--- config.mk ---
export PLATFORM = asap7
export DESIGN_NAME = uart_tx_flat
export DESIGN_NICKNAME = d
export VERILOG_FILES = /design/src/rtl/uart_pkg.sv /design/src/rtl/uart_tx_if.sv /design/src/rtl/uart_baud_tick.sv /design/src/rtl/uart_tx.sv /design/src/flat_wrapper.sv
export SDC_FILE = /design/constraint.sdc
export NUM_CORES = 1
export LEC_CHECK = 0
export BUFFER_PORTS_ARGS = -buffer_cell BUFx2_ASAP7_75t_R
export CAP_MARGIN = 40
export CORE_AREA = 1 1 6.4 11.9
export CORNER = TC
export DETAILED_ROUTE_END_ITERATION = 8
export DIE_AREA = 0 0 7.4 12.9
export SLEW_MARGIN = 40
export SYNTH_ARGS = -nofsm -noshare
export SYNTH_HDL_FRONTEND = slang
export SYNTH_SLANG_ARGS = --single-unit
--- constraint.sdc ---
# times in ps, capacitances in fF
create_clock -name clk -period 260 [get_ports clk]
set_input_delay 13 -clock clk [delete_from_list [all_inputs] [get_ports clk]]
set_output_delay 13 -clock clk [all_outputs]
set_load 2 [all_outputs]
--- src/rtl/uart_pkg.sv ---
// Shared UART definitions: FSM state encoding, frame geometry and baud-divisor helper.
package uart_pkg;

  localparam int unsigned UART_DATA_BITS = 8;
  localparam logic        IDLE_LEVEL     = 1'b1;
  localparam logic        START_LEVEL    = 1'b0;

  typedef enum logic [3:0] {
    S_IDLE  = 4'b0001,
    S_START = 4'b0010,
    S_DATA  = 4'b0100,
    S_STOP  = 4'b1000
  } uart_state_e;

  function automatic int unsigned calc_clks_per_bit(input int unsigned clk_freq,
                                                    input int unsigned baud_rate);
    return clk_freq / baud_rate;
  endfunction

endpackage

--- src/rtl/uart_tx_if.sv ---
// Handshake between the transmit-control FSM (master) and the UART transmitter (slave).
interface uart_tx_if;
  import uart_pkg::*;

  logic                      tx_start;
  logic [UART_DATA_BITS-1:0] byte_to_send;
  logic                      busy;
  logic                      end_of_byte;

  modport master (output tx_start, byte_to_send, input busy, end_of_byte);
  modport slave  (input tx_start, byte_to_send, output busy, end_of_byte);
endinterface

--- src/rtl/uart_baud_tick.sv ---
// Free-running bit-period counter; tick marks the last clock of each bit period.
module uart_baud_tick #(
  parameter int unsigned CLKS_PER_BIT = 868
) (
  input  logic clk,
  input  logic reset,
  input  logic restart,
  output logic tick
);

  localparam int unsigned         CNT_W = $clog2(CLKS_PER_BIT);
  localparam logic [CNT_W-1:0]    LAST  = CNT_W'(CLKS_PER_BIT - 1);

  logic [CNT_W-1:0] cnt;

  always_ff @(posedge clk or negedge reset) begin
    if (!reset) begin
      cnt <= '0;
    end else if (restart || cnt == LAST) begin
      cnt <= '0;
    end else begin
      cnt <= cnt + 1'b1;
    end
  end

  assign tick = (cnt == LAST);

endmodule

--- src/rtl/uart_tx.sv ---
// 8N1/8N2 UART transmitter: one-cycle start strobe in, registered serial line and
// end-of-byte pulse out.
module uart_tx
  import uart_pkg::*;
#(
  parameter int unsigned CLK_FREQ  = 100_000_000,
  parameter int unsigned BAUD_RATE = 115200,
  parameter int unsigned STOP_BITS = 1
) (
  input  logic      clk,
  input  logic      reset,
  uart_tx_if.slave  ctrl,
  output logic      tx
);

  localparam int unsigned CLKS_PER_BIT = calc_clks_per_bit(CLK_FREQ, BAUD_RATE);

  if (CLKS_PER_BIT < 2) begin : g_bad_baud
    $error("uart_tx: CLK_FREQ/BAUD_RATE must be at least 2");
  end
  if (STOP_BITS != 1 && STOP_BITS != 2) begin : g_bad_stop
    $error("uart_tx: STOP_BITS must be 1 or 2");
  end

  uart_state_e               state, state_n;
  logic [UART_DATA_BITS-1:0] shreg, shreg_n;
  logic [2:0]                bit_idx, bit_idx_n;
  logic                      stop_cnt, stop_cnt_n;
  logic                      tx_n, busy_n, eob_n;
  logic                      restart, tick, stop_last, data_last;

  assign stop_last = (stop_cnt == 1'(STOP_BITS - 1));
  assign data_last = (bit_idx == 3'(UART_DATA_BITS - 1));

  uart_baud_tick #(.CLKS_PER_BIT(CLKS_PER_BIT)) u_baud (
    .clk     (clk),
    .reset   (reset),
    .restart (restart),
    .tick    (tick)
  );

  always_ff @(posedge clk or negedge reset) begin
    if (!reset) begin
      state            <= S_IDLE;
      shreg            <= '0;
      bit_idx          <= '0;
      stop_cnt         <= '0;
      tx               <= IDLE_LEVEL;
      ctrl.busy        <= 1'b0;
      ctrl.end_of_byte <= 1'b0;
    end else begin
      state            <= state_n;
      shreg            <= shreg_n;
      bit_idx          <= bit_idx_n;
      stop_cnt         <= stop_cnt_n;
      tx               <= tx_n;
      ctrl.busy        <= busy_n;
      ctrl.end_of_byte <= eob_n;
    end
  end

  always_comb begin
    state_n = S_IDLE;
    case (state)
      S_IDLE:  state_n = ctrl.tx_start ? S_START : S_IDLE;
      S_START: state_n = tick ? S_DATA : S_START;
      S_DATA:  state_n = (tick && data_last) ? S_STOP : S_DATA;
      S_STOP:  state_n = (tick && stop_last) ? S_IDLE : S_STOP;
      default: state_n = S_IDLE;
    endcase
  end

  // tx is the registered next level, so each branch loads the level for the
  // cycle after the edge: shreg[1] is the bit that becomes bit 0 after the shift.
  always_comb begin
    tx_n       = IDLE_LEVEL;
    busy_n     = 1'b1;
    eob_n      = 1'b0;
    shreg_n    = shreg;
    bit_idx_n  = bit_idx;
    stop_cnt_n = stop_cnt;
    restart    = 1'b0;
    case (state)
      S_IDLE: begin
        busy_n = 1'b0;
        if (ctrl.tx_start) begin
          shreg_n    = ctrl.byte_to_send;
          bit_idx_n  = '0;
          stop_cnt_n = '0;
          restart    = 1'b1;
          tx_n       = START_LEVEL;
          busy_n     = 1'b1;
        end
      end
      S_START: begin
        tx_n = START_LEVEL;
        if (tick) begin
          tx_n      = shreg[0];
          bit_idx_n = '0;
        end
      end
      S_DATA: begin
        tx_n = shreg[0];
        if (tick) begin
          if (data_last) begin
            tx_n = IDLE_LEVEL;
          end else begin
            shreg_n   = shreg >> 1;
            bit_idx_n = bit_idx + 3'd1;
            tx_n      = shreg[1];
          end
        end
      end
      S_STOP: begin
        if (tick) begin
          if (stop_last) begin
            eob_n  = 1'b1;
            busy_n = 1'b0;
          end else begin
            stop_cnt_n = stop_cnt + 1'b1;
          end
        end
      end
      default: begin
        busy_n = 1'b0;
      end
    endcase
  end

endmodule

--- src/flat_wrapper.sv ---
// flat-port wrapper written by rule: the top's interface ports become plain ports
module uart_tx_flat import uart_pkg::*;
#(
  parameter int unsigned CLK_FREQ  = 100_000_000,
  parameter int unsigned BAUD_RATE = 115200,
  parameter int unsigned STOP_BITS = 1
)
  (clk, reset, tx, ctrl_tx_start, ctrl_byte_to_send, ctrl_busy, ctrl_end_of_byte);
  uart_tx_if ctrl_i ();
  input  logic clk;
  input  logic reset;
  output logic tx;
  input wire logic [$bits(ctrl_i.tx_start)-1:0] ctrl_tx_start;
  input wire logic [$bits(ctrl_i.byte_to_send)-1:0] ctrl_byte_to_send;
  output wire logic [$bits(ctrl_i.busy)-1:0] ctrl_busy;
  output wire logic [$bits(ctrl_i.end_of_byte)-1:0] ctrl_end_of_byte;
  assign ctrl_i.tx_start = ctrl_tx_start;
  assign ctrl_i.byte_to_send = ctrl_byte_to_send;
  assign ctrl_busy = ctrl_i.busy;
  assign ctrl_end_of_byte = ctrl_i.end_of_byte;
  uart_tx #(.CLK_FREQ(CLK_FREQ), .BAUD_RATE(BAUD_RATE), .STOP_BITS(STOP_BITS)) u_core (.clk(clk), .reset(reset), .ctrl(ctrl_i), .tx(tx));
endmodule
Word level (Yosys, flattened, before mapping) --
Cells that the tools add are included.
Storage, ports and cells: logic and storage cells 65, register bits 29, output and inout port bits 3
Operators by class: equal/unequal tests 11, add/subtract/negate cells 3, mux-type cells 32, bitwise logic cells 1, reduce and logical (&&, ||, !) cells 10
Operators with widths (count):
- $mux 8 | 3
- $pmux 4 s4 | 1
- $pmux 8 s2 | 1
- $mux 3 | 5
- $mux 1 | 14
- $add 10x1->10 const B | 1
- $eq 10x10->1 const B | 1
- $mux 10 | 1
- $pmux 3 s3 | 1
- $mux 4 | 2
- $ne 2x1->1 const B | 3
- $pmux 1 s3 | 2
- $reduce_and 5->1 | 1
- $eq 4x1->1 const B | 1
- $eq 4x2->1 const B | 1
- $eq 4x3->1 const B | 1
- $eq 4x4->1 const B | 1
- $ne 2x2->1 const B | 2
- $reduce_and 4->1 | 1
- $reduce_bool 2->1 | 2
- $add 3x1->3 const B | 1
- $eq 3x3->1 const B | 1
- $reduce_and 3->1 | 1
- $reduce_bool 3->1 | 1
- other kinds (7) | 8

Depth between registers and ports, before layout --
Gate-level depths: netlist of the first run.
depth in word-level cells 4, mapped depth 6, mapped depth without buffers 5

Modules after synthesis --
A second synthesis of the first run with hierarchy kept.
Second synthesis, totals: cells, all modules 140, area, all modules 20.645 sq um
By module, submodules not included:
- uart_tx | cells an instance 93, sequential area each 6.823 sq um, area each 13.516 sq um, instances 1
- uart_baud_tick | cells an instance 47, sequential area each 3.791 sq um, area each 7.130 sq um, instances 1

Worst setup path after synthesis of the first run --
Ideal clock, no wire load.
kind reg2reg, start point reg u_core.u_baud.cnt[0], end point reg u_core.u_baud.cnt[9], setup slack -11.7 ps, path buffers 1, cell stages (with the launch flop) 7, setup time 18.5 ps, data arrival time 253.2 ps, cells stage by stage DFFASRHQNx1 -> BUFx6f -> OR5x1 -> OR3x1 -> OR3x1 -> XNOR2x1 -> AND2x4
Between the ends: longest elaborated chain between the ends 3, elaborated cells between the ends (all ways) 4
Ends and longest elaborated chain:
- start: declaration | RTL line uart_baud_tick.sv:14 | logic [CNT_W-1:0] cnt;
- start signal: assignment | RTL line uart_baud_tick.sv:22 | cnt <= cnt + 1'b1;
- branches (longest 2 deep; another with $add 10x1->10)
- $mux 10 * | RTL line uart_baud_tick.sv:19 | end else if (restart || cnt == LAST) begin
Mark *: on every way between the ends. A chain may end at the register's enable or synchronous reset.

Final worst setup path of the first run --
Same ends and word-level chain as after synthesis.

==> impl_results.md, run 1 <==
* Status: finished, violations left
* Failing checks: setup timing
* ANT cells at 0
* Count of final hold-check violations at 0
* Initial core utilization at approximately two fifths
* RSZ-0062 raised after global routing: yes
* Setup_tns at -3.62 ps
* Final min period at between 200 and 300 ps
* Cts bufs inserted at 3
* Final worst path period share at 101%
* Routability cong. at 0.499
* CTS sink count at 28
* H-tree depth at 1
* Gr ovfl total at 0
* First-pass GRT wire length at around 700 um
* Synth Cell Area at approximately 23 um^2
* Worst setup margin at -3.62 ps
* Synth warn at 1
* Post-layout power at around 0.00046 W
* Placed cell count at 290
* Pwr Density at between 15,000 and 20,000 nW/um^2
* Max Slew Vio Count at 0
* Worst-Skew Late Latency at about 55 ps
* Die H at 12.9 um
* Worst setup SP type: flip-flop
* Maximum VDD drop at 7140 uV
* CTS tree: built
* Post-synth ARST share at between 90% and 100%
* Top_reg_cell synth: DFFASRHQNx1
* Vias in the first global route at 1,655
* Netlist cell types at 32
* Yosys top cell by area: DFFASRHQNx1
* Bufs on Longest Clock Path at 2
* CP Capture Type: flip-flop
* I/O Pins at 14
* Design Area, Final at between 30 and 40 um^2
* Clock skew at 3.83 ps
* PortBufs at 13
* Critical path class: flip-flop to flip-flop
* Core area at 57.7 um^2
* Die Span X at 7.40 um
* Drt drc at 0
* Vias per cell at just over 5
* Clock Pin Slew Worst Setup and Hold Paths at 27 ps
* Layout Area Growth over Synthesis at 35.8%
* Synth top area share at a little under half
* Hold WS at around 8.8 ps
* Worst path arrival time at about 310 ps
* Part of the Yosys area used for sequential elements at a little under half
* Cell row count at 40
* Post-route ant nets at 0
* Layout cell share with drive strength beyond 1 at about 36%
* Drt first-iter violations at 48
* Post-layout nets at between 200 and 250
* Relative slew slack at between 60 and 70%
* Post-placement cell area at around 29 um^2
* Worst-path maximum fanout at 4
* Final HPWL DP at just over 300 um
* Final setup vio count at 1
* Synth top area cells: DFFASRHQNx1 47%, AND3x1 6.2%, NAND2x1 5.4%
* Tightest Pin Transition at 114 ps
* FILL cells at 334
* GRT Total Usage at ~5.7%
* Synthesized flop and latch total at 28
* DRT Pass-1 Iters at 2
* DR vias at between 1.5k and 2k
* Worst Path Required at 302 ps
* Post-Syn Area per Cell at approximately 0.15 um^2
* Largest net degree at the start of global routing at 27
* Die area at approximately 95 um^2
* Root buf cell: BUFx4
* Max_cap viols at 0
* Peak Freq at roughly 3800 MHz
* Leak at 21.6 nW
* Routed WL per cell at around 1.3 um
* Register-to-register path setup slack at -4 ps
* Hold Crit Class: input port to asynchronous set/reset pin
* Gate Count Post-Synth at between 150 and 200
* Fin cells at approximately 320
* Final wirelength at between 400 and 500 um
[path summary, 6_finish.rpt]
path                                                     start                        endpoint  cells past startpoint
worst max-delay path            u_core.u_baud.cnt[0]$_DFF_PN0_  u_core.u_baud.cnt[9]$_DFF_PN0_                      5
worst min-delay path                                     reset             u_core.tx$_DFF_PN1_                      5
worst max register to register  u_core.u_baud.cnt[0]$_DFF_PN0_  u_core.u_baud.cnt[9]$_DFF_PN0_                      5
worst min register to register   u_core.bit_idx[1]$_DFFE_PN0P_   u_core.bit_idx[1]$_DFFE_PN0P_                      2
max in group asynchronous                                reset  u_core.u_baud.cnt[6]$_DFF_PN0_                      5
min in group clk                          ctrl_byte_to_send[0]     u_core.shreg[0]$_DFFE_PN0P_                      5
[flip-flops by register name, indices dropped and copies added, names as in the netlist]
register,count
u_core.u_baud.cnt,10
u_core.shreg,8
u_core.state,4
u_core.bit_idx,3
u_core.ctrl.busy,1
u_core.ctrl.end_of_byte,1
u_core.tx,1
[cell families after synthesis]
| group | after synthesis | share of synthesized area, % |
|---|---|---|
| other | 1 | 0.193 |
| buffers and inverters | 21 | 5.21 |
| xor gates and xnor gates | 3 | 2.19 |
| DFF | 28 | 46.8 |
| and+or+nand+nor | 67 | 28.1 |
| AOI/OAI and AO/OA | 33 | 17.4 |
[timing repair]
item | CTS | global route
endpoints found under the setup margin | 8 | 9
resized for setup | 1 | 1
pin swaps | 1 | 6
setup buffers | 3 | 4
hold buffers | 14 | 0
cloned | 0 | 1
hold endpoints to repair | 36 | 0
[worst max-delay path, stage by stage, from the launching register on]
cell	delay, ps
DFFASRHQNx1	73
OR5x1	54
OR3x1	43
OR3x1	41
XNOR2x1	17
AND2x4	21
[cells in the final DEF, fill, tap and decap left out]
cell type | synthesis | layout
AOI21x1 | 8 | 8
NOR2x2 | 0 | 1
AND4x1 | 5 | 5
OR4x1 | 1 | 1
AO32x1 | 1 | 1
AO31x2 | 1 | 1
XOR2x2 | 2 | 2
DFFASRHQNx1 | 28 | 28
OR5x1 | 2 | 2
AO21x1 | 3 | 3
OA211x2 | 2 | 2
OAI22x1 | 3 | 3
OR2x2 | 3 | 3
AOI22x1 | 1 | 1
NOR2x1 | 7 | 6
BUFx4 | 0 | 3
OA21x2 | 7 | 7
NAND3x1 | 3 | 3
OR3x1 | 8 | 8
AND2x4 | 1 | 1
BUFx6f | 1 | 1
BUFx3 | 1 | 29
AND3x1 | 16 | 16
NAND2x1 | 14 | 14
TIEHIx1 | 1 | 28
INVx1 | 15 | 15
AO221x1 | 1 | 1
NAND2x2 | 1 | 1
BUFx2 | 4 | 27
OR3x2 | 0 | 1
AND2x2 | 5 | 5
AND5x1 | 1 | 1
OAI21x1 | 4 | 4
XNOR2x1 | 1 | 1
AO22x1 | 2 | 2
[stage by stage]
| stage | util (%) | setup WS (ps) |
|---|---|---|
| after floorplan | - | -10.5 |
| after CTS | 52.4 | -1.45 |
| after global placement | 49.6 | 0.885 |
| after detailed placement | 49.6 | -3.95 |
| final | 53.3 | -3.62 |
| after global routing | 53.3 | -9.45 |
[area by class of cell]
class	count	area (um^2)	share of cell area (%)
inverters	15	0.656	2.13
repair buffers	57	4.65	15.1
flip-flops and latches	28	10.6	34.5
tie cells	28	1.22	3.98
multi-input cells	104	11.0	35.7
well taps	80	2.33	7.58
clock buffers	3	0.306	0.995
[layer usage]
metal  vias up  share of wire [%]  track usage, %  routed length (um)
M1         667                  -               -                   -
M2         891                 36            11.4                 146
M3          37                 57            12.7                 230
M4          13                3.4            1.10                  14
M5           0                3.7            2.35                  15
M6           0                  0               0                   0
M7           -                  0               0                   0
[report_power, final]
part	internal, W	switching [W]
logic	0.000120	0.000104
registers	0.000158	0.0000256
clock network	0.0000212	0.0000346
[cell usage after synthesis, drive strengths merged (4+ instances only)]
cell type and n:
DFFASRHQN 28, AND3 16, INV 15, NAND2 15
AOI21 8, OR3 8, NOR2 7, OA21 7
AND2 6, BUF 6, AND4 5, OAI21 4
Power figures use the tool's default switching activity.
==> inputs of run 2 (changes only) <==
--- a/config.mk
+++ b/config.mk
@@ -12,4 +12,5 @@
 export DETAILED_ROUTE_END_ITERATION = 8
 export DIE_AREA = 0 0 7.4 12.9
+export GPL_TIMING_DRIVEN = 0
 export SLEW_MARGIN = 40
 export SYNTH_ARGS = -nofsm -noshare
==> constraint.sdc (replaced) <==
# times in ps, capacitances in fF
create_clock -name clk -period 286 [get_ports clk]
set_input_delay 57.2 -clock clk [delete_from_list [all_inputs] [get_ports clk]]
set_output_delay 57.2 -clock clk [all_outputs]
set_load 2 [all_outputs]
==> run 2 against run 1 <==
Register-to-register slack improved by 13 ps. Via count fell by 4.9%. Largest cell class unchanged. Flip-flop and latch count did not move. Clock power fell by 8.8%. Clock skew fell by 0.21 ps. Hold slack improved by 9.2 ps. Fmax fell by 4.7%. Final cell count fell by 10%. The run now ends clean.
==> impl_results.md, run 2 (same netlist as run 1, synthesis figures left out) <==
* CTS resizes at 0 (-1)
* Critical path class: flip-flop to flip-flop
* Cells along the critical path: NAND2x1 > OR5x1 > OR3x1 > BUFx3 > NAND2x2 > AOI21x1
* Worst path arrival time at 324 ps (+19 ps)
* Final worst path period share at 96.7% (-4.7 points)
* Initial core utilization at 39.2% (unchanged)
* Drt first-iter violations at 21 (-56%)
* I/O Pins at 14 (unchanged)
* Leak at 17.4 nW (-20%)
* Post-route ant nets at 0 (unchanged)
* Max FFs per register at 10 (unchanged)
* Worst-path maximum fanout at 9 (+5)
* GRT Total Usage at 5.11% (-0.62 points)
* Die H at 12.9 um (unchanged)
* Maximum VDD drop at 5380 uV (-25%)
* H-tree depth at 1 (unchanged)
* R2R cell count at 6 (+1)
* ANT cells at 0 (unchanged)
* Clock skew at 3.61 ps (-0.215 ps)
* Worst setup SP type: flip-flop
* Count of final hold-check violations at 0 (unchanged)
* Max Slew Vio Count at 0 (unchanged)
* Routed WL per cell at 1.34 um (+3.7%)
* Die area at 95.5 um^2 (unchanged)
* Bufs on Longest Clock Path at 2 (unchanged)
* Design Area, Final at 27.9 um^2 (-9.1%)
* Clock Pin Slew Worst Setup and Hold Paths at 27 ps (about the same)
* Tightest Pin Transition at 125 ps (+10.5 ps)
* PortBufs at 13 (unchanged)
* First-pass GRT wire length at 611 um (-12%)
* Final wirelength at 378 um (-7.1%)
* Status: finished, final reports clean
* Post-placement cell area at 27.1 um^2 (-5.4%)
* DR vias at 1,529 (-4.9%)
* Final min period at 277 ps (+12.9 ps)
* Setup_tns at 0 ps (+3.62 ps)
* RSZ-0062 raised after global routing: no
* Largest Register: u_core.u_baud.cnt
* Largest stage delay, worst path at 73 ps (about the same)
* Hold Crit Class: input port to asynchronous set/reset pin
* CTS sink count at 28 (unchanged)
* DRT Pass-1 Iters at 2 (unchanged)
* Root buf cell: BUFx4
* Vias in the first global route at 1,444 (-13%)
* Peak Freq at 3620 MHz (-4.7%)
* Layout cell share with drive strength beyond 1 at 24.8% (-11 points)
* Routability cong. at 0.483 (-3.2%)
* FILL cells at 332 (-0.60%)
* Worst Path Required at 334 ps (+32 ps)
* Crit path max-delay cell type: DFFASRHQNx1
* Largest net degree at the start of global routing at 29 (+7.4%)
* Max_cap viols at 0 (unchanged)
* Final setup vio count at 0 (-1)
* Vias per cell at 5.42 (+6.2%)
* Die Span X at 7.40 um (unchanged)
* Cell row count at 40 (unchanged)
* Pwr Density at 14,000 nW/um^2 (-7.1%)
* CTS tree: built
* Gr ovfl total at 0 (unchanged)
* CP Capture Type: flip-flop
* Cts hold-fix bufs at 0 (-14)
* Relative slew slack at 61.1% (-3.3 points)
* Most frequent cells in the layout: 28 x DFFASRHQNx1, 28 x TIEHIx1, 17 x BUFx2, 16 x AND3x1, 15 x INVx1
* Layout Area Growth over Synthesis at 23.4%
* Biggest regs: u_core.u_baud.cnt: 10 flops, u_core.shreg: 8 flops, u_core.state: 4 flops
* Final HPWL DP at 280 um (-7.6%)
* Cts bufs inserted at 3 (unchanged)
* Worst-Skew Late Latency at 55 ps (about the same)
* Drt drc at 0 (unchanged)
* Post-layout nets at 215 (-13%)
* Core area at 57.7 um^2 (unchanged)
-- run 2: cell types whose count changed in the layout (fill, tap and decap cells not counted), sizes merged --
cell,delta
BUF,-32
OR3,-1
-- run 2: where the power goes --
group / internal [W] / leakage (nW) / total [W] / switching, W
logic: 0.0000842 / 12.5 / 0.000169 / 0.0000851
clock network: 0.0000193 / 0.358 / 0.0000509 / 0.0000315
registers: 0.000144 / 4.56 / 0.000171 / 0.0000279
-- run 2: final cells by class --
cell class | count | area [um^2] | area share (%)
clock buffers | 3 | 0.306 | 1.10
inverters | 15 | 0.656 | 2.35
tie cells | 28 | 1.22 | 4.38
flip-flops and latches | 28 | 10.6 | 38.0
well taps | 80 | 2.33 | 8.35
multi-input cells | 103 | 10.8 | 38.7
plain buffers | 6 | 0.525 | 1.88
repair buffers | 19 | 1.47 | 5.27
-- run 2: worst paths after layout --
| check | endpoint | slack, ps | from |
|---|---|---|---|
| min in group clk | u_core.shreg[7]$_DFFE_PN0P_ | 23 | ctrl_byte_to_send[7] |
| worst max register to register | u_core.shreg[3]$_DFFE_PN0P_ | 9 | u_core.u_baud.cnt[4]$_DFF_PN0_ |
| max in group asynchronous | u_core.state[0]$_DFF_PN1_ | 208 | reset |
| worst max-delay path | u_core.shreg[3]$_DFFE_PN0P_ | 9 | u_core.u_baud.cnt[4]$_DFF_PN0_ |
| worst min register to register | u_core.bit_idx[1]$_DFFE_PN0P_ | 68 | u_core.bit_idx[1]$_DFFE_PN0P_ |
| worst min-delay path | u_core.shreg[7]$_DFFE_PN0P_ | 18 | reset |
-- run 2: worst max-delay path: cells and delay by family (launching register included) --
kind	cells	cell delay [ps]
buffers and inverters	1	27
and+or+nand+nor	4	148
DFF	1	73
AOI/OAI and AO/OA	1	18
-- run 2: what timing repair did --
item,4_1_cts,5_1_grt
hold endpoints to repair,0,0
setup buffers,1,5
setup endpoints to repair,1,8
pin swaps,0,2
-- run 2: metrics by stage --
step / util [%] / setup WS, ps / hold WS [ps] / instances / total power [W]
global placement: 47.0 / 2.51 / 68.7 / 273 / 0.000330
finish: 48.4 / 9.46 / 17.9 / 282 / 0.000392
CTS: 47.7 / 0.0714 / 19.1 / 277 / 0.000385
floorplan: - / 14.3 / 30.5 / 180 / 0.000306
detailed placement: 47.0 / 1.16 / 68.5 / 273 / 0.000332
global route: 48.4 / 3.16 / 19.6 / 282 / 0.000406
-- run 2: per-layer routing --
metal	up-vias	global-route usage [%]	routed length, um
M2	870	10.9	141
M6	0	0	0
M1	599	-	-
M7	-	0	0
M3	47	10.7	199
M5	0	2.23	14
M4	13	1.01	22
==> inputs of run 3 (changes only) <==
--- a/config.mk
+++ b/config.mk
@@ -7,5 +7,5 @@
 export LEC_CHECK = 0
 export BUFFER_PORTS_ARGS = -buffer_cell BUFx2_ASAP7_75t_R
-export CAP_MARGIN = 40
+export CAP_MARGIN = 20
 export CORE_AREA = 1 1 6.4 11.9
 export CORNER = TC
@@ -13,4 +13,5 @@
 export DIE_AREA = 0 0 7.4 12.9
 export GPL_TIMING_DRIVEN = 0
+export PLACE_DENSITY_LB_ADDON = 0.1
 export SLEW_MARGIN = 40
 export SYNTH_ARGS = -nofsm -noshare
==> constraint.sdc (replaced) <==
# times in ps, capacitances in fF
create_clock -name clk -period 286 [get_ports clk]
set_input_delay 71.5 -clock clk [delete_from_list [all_inputs] [get_ports clk]]
set_output_delay 71.5 -clock clk [all_outputs]
set_load 2 [all_outputs]
==> run 3 against run 2 <==
Fmax is 0.39% higher. Largest cell class unchanged. Non-clock buffer count is the same. Highest routed layer unchanged. Sequential share of layout area fell by 0.099 points. Hold slack improved by 12 ps. Largest power group unchanged. Critical path depth decreased by 1.
==> impl_results.md, run 3 (same netlist as run 1, synthesis figures left out) <==
* Die Span X at 7.40 um (unchanged)
* WL M4 at 12 um (-45%)
* Largest net degree at the start of global routing at 29 (unchanged)
* RSZ-0062 raised after global routing: no
* Max_cap viols at 0 (unchanged)
* Biggest regs: u_core.u_baud.cnt: 10 flops, u_core.shreg: 8 flops, u_core.state: 4 flops
* Cells along the critical path: OR5x1 > OR3x1 > OR3x1 > XNOR2x1 > AND2x4
* CTS sink count at 28 (unchanged)
* Final worst path period share at 96.3% (-0.38 points)
* First-pass GRT wire length at 660 um (+8.0%)
* Clock power frac at 14.3% (+1.3 points)
* Routability cong. at 0.484 (+0.14%)
* Largest stage delay, worst path at 78 ps (+5 ps)
* H-tree depth at 1 (unchanged)
* Max FFs per register at 10 (unchanged)
* Pwr Density at 14,000 nW/um^2 (about the same)
* Hold Crit Class: input port to asynchronous set/reset pin
* Largest Register: u_core.u_baud.cnt
* Count of final hold-check violations at 0 (unchanged)
* Core area at 57.7 um^2 (unchanged)
* Register area at 10.6 um^2 (unchanged)
* Sequential power share at 43.9% (about the same)
* Cts bufs inserted at 3 (unchanged)
* Gate power share at 41.8% (-1.4 points)
* Clock Pin Slew Worst Setup and Hold Paths at 29 ps (+2 ps)
* Switching power share of the total at 38.0% (+1.1 points)
* Routed WL per cell at 1.45 um (+7.8%)
* Cell Int Power at 0.000243 W (-1.4%)
* Bufs on Longest Clock Path at 2 (unchanged)
* P_sw at 0.000149 W (+3.3%)
* Worst path arrival time at 318 ps (-6 ps)
* Tightest Pin Transition at 128 ps (+3.16 ps)
* Leak at 17.5 nW (+0.97%)
* Relative slew slack at 60.1% (-0.99 points)
* Post-route ant nets at 0 (unchanged)
* Register-to-register path setup slack at 11 ps (about the same)
* DR vias at 1,552 (+1.5%)
* Post-layout nets at 215 (unchanged)
* Vias per cell at 5.48 (+1.1%)
* Status: finished, final reports clean
* Final wirelength at 409 um (+8.2%)
* Most common cell on crit path: OR3x1
* Max Slew Vio Count at 0 (unchanged)
* Worst setup SP type: flip-flop
* Design Area, Final at 28.0 um^2 (+0.26%)
* Setup_tns at 0 ps (unchanged)
* M3 routed WL at 226 um (+14%)
* Max layer used: M5
* Final min period at 275 ps (-1.07 ps)
* Layout cell share with drive strength beyond 1 at 25.1% (+0.37 points)
* GRT Total Usage at 5.60% (+0.49 points)
* Multi-input logic area at 10.8 um^2 (unchanged)
* Layout Area Growth over Synthesis at 23.7%
* Die H at 12.9 um (unchanged)
* Final HPWL DP at 297 um (+6.2%)
* Cell row count at 40 (unchanged)
* Die area at 95.5 um^2 (unchanged)
* Crit path max-delay cell type: DFFASRHQNx1
* Critical path class: flip-flop to flip-flop
* Drt drc at 0 (unchanged)
* Post-layout power at 0.000393 W (+0.32%)
* Final setup vio count at 0 (unchanged)
* Root buf cell: BUFx4
* CP Capture Type: flip-flop
* Post-placement cell area at 27.1 um^2 (unchanged)
* PortBufs at 13 (unchanged)
* Maximum VDD drop at 6040 uV (+12%)
* DRT Pass-1 Iters at 2 (unchanged)
* CTS tree: built
* Worst-path maximum fanout at 5 (-4)
* Clock skew at 3.45 ps (-0.160 ps)
* ANT cells at 0 (unchanged)
* Worst Path Required at 329 ps (-5 ps)
* Peak Freq at 3630 MHz (+0.39%)
* Most frequent cells in the layout: 28 x DFFASRHQNx1, 28 x TIEHIx1, 17 x BUFx2, 16 x AND3x1, 15 x INVx1
* Drt first-iter violations at 21 (unchanged)
* I/O Pins at 14 (unchanged)
* Gr ovfl total at 0 (unchanged)
* CTS resizes at 0 (unchanged)
* Vias in the first global route at 1,484 (+2.8%)
* Worst-Skew Late Latency at 56 ps (about the same)
* Cts hold-fix bufs at 0 (unchanged)
* Initial core utilization at 39.2% (unchanged)
* FILL cells at 346 (+4.2%)
* Wl on M2 at 153 um (+8.5%)
## run 3: cell types whose count changed in the layout (fill, tap and decap cells not counted), sizes merged
| cell | change |
|---|---|
| INV | +1 |
## run 3: worst max-delay path, delay by kind of cell, from the launching register on
family                    cells  cell delay (ps)
and+or+nand+nor               4              166
DFF                           1               78
xor gates and xnor gates      1               17
## run 3: per-stage QoR
step	hold slack [ps]	worst slack, ps	util (%)	cells
global placement	68.8	1.35	47.0	273
finish	29.8	10.5	48.5	283
CTS	31.8	0.370	47.8	278
global route	31.3	0.764	48.5	283
detailed placement	69.1	1.23	47.0	273
floorplan	44.8	14.3	-	180
## run 3: repair_timing
item / CTS / global route
pin swaps: 0 / 3
endpoints found under the setup margin: 1 / 8
cloned: 0 / 0
setup buffers: 1 / 5
## run 3: power by group through the flow
stage / sequential [W] / combinational [W] / clock [W]
2_1_floorplan: 0.000173 / 0.000133 / 0
3_3_place_gp: 0.000178 / 0.000153 / 0
3_5_place_dp: 0.000179 / 0.000155 / 0
4_1_cts: 0.000173 / 0.000162 / 0.0000575
5_1_grt: 0.000175 / 0.000173 / 0.0000607
6_report: 0.000172 / 0.000164 / 0.0000562
## run 3: worst paths after layout
kind                                                     start                        endpoint  cells after the start
worst max-delay path            u_core.u_baud.cnt[3]$_DFF_PN0_  u_core.u_baud.cnt[9]$_DFF_PN0_                      5
worst min-delay path                                     reset  u_core.u_baud.cnt[4]$_DFF_PN0_                      1
worst max register to register  u_core.u_baud.cnt[3]$_DFF_PN0_  u_core.u_baud.cnt[9]$_DFF_PN0_                      5
worst min register to register   u_core.bit_idx[1]$_DFFE_PN0P_   u_core.bit_idx[1]$_DFFE_PN0P_                      1
max in group asynchronous                                reset             u_core.tx$_DFF_PN1_                      1
min in group clk                          ctrl_byte_to_send[7]     u_core.shreg[7]$_DFFE_PN0P_                      2
## run 3: per-layer routing
| metal | vias up | track usage, % |
|---|---|---|
| M7 | - | 0 |
| M6 | 0 | 0 |
| M5 | 0 | 2.70 |
| M4 | 17 | 1.05 |
| M3 | 31 | 11.9 |
| M2 | 903 | 11.6 |
| M1 | 601 | - |
## run 3: cell type report
| cell class | instances | area share [%] |
|---|---|---|
| timing repair buffer | 19 | 5.25 |
| clock inverter | 1 | 0.260 |
| multi-input combinational | 103 | 38.6 |
| clock buffer | 3 | 1.09 |
| buffer | 6 | 1.87 |
| inverter | 15 | 2.34 |
| sequential | 28 | 37.9 |
| tap | 80 | 8.32 |
| tie | 28 | 4.37 |
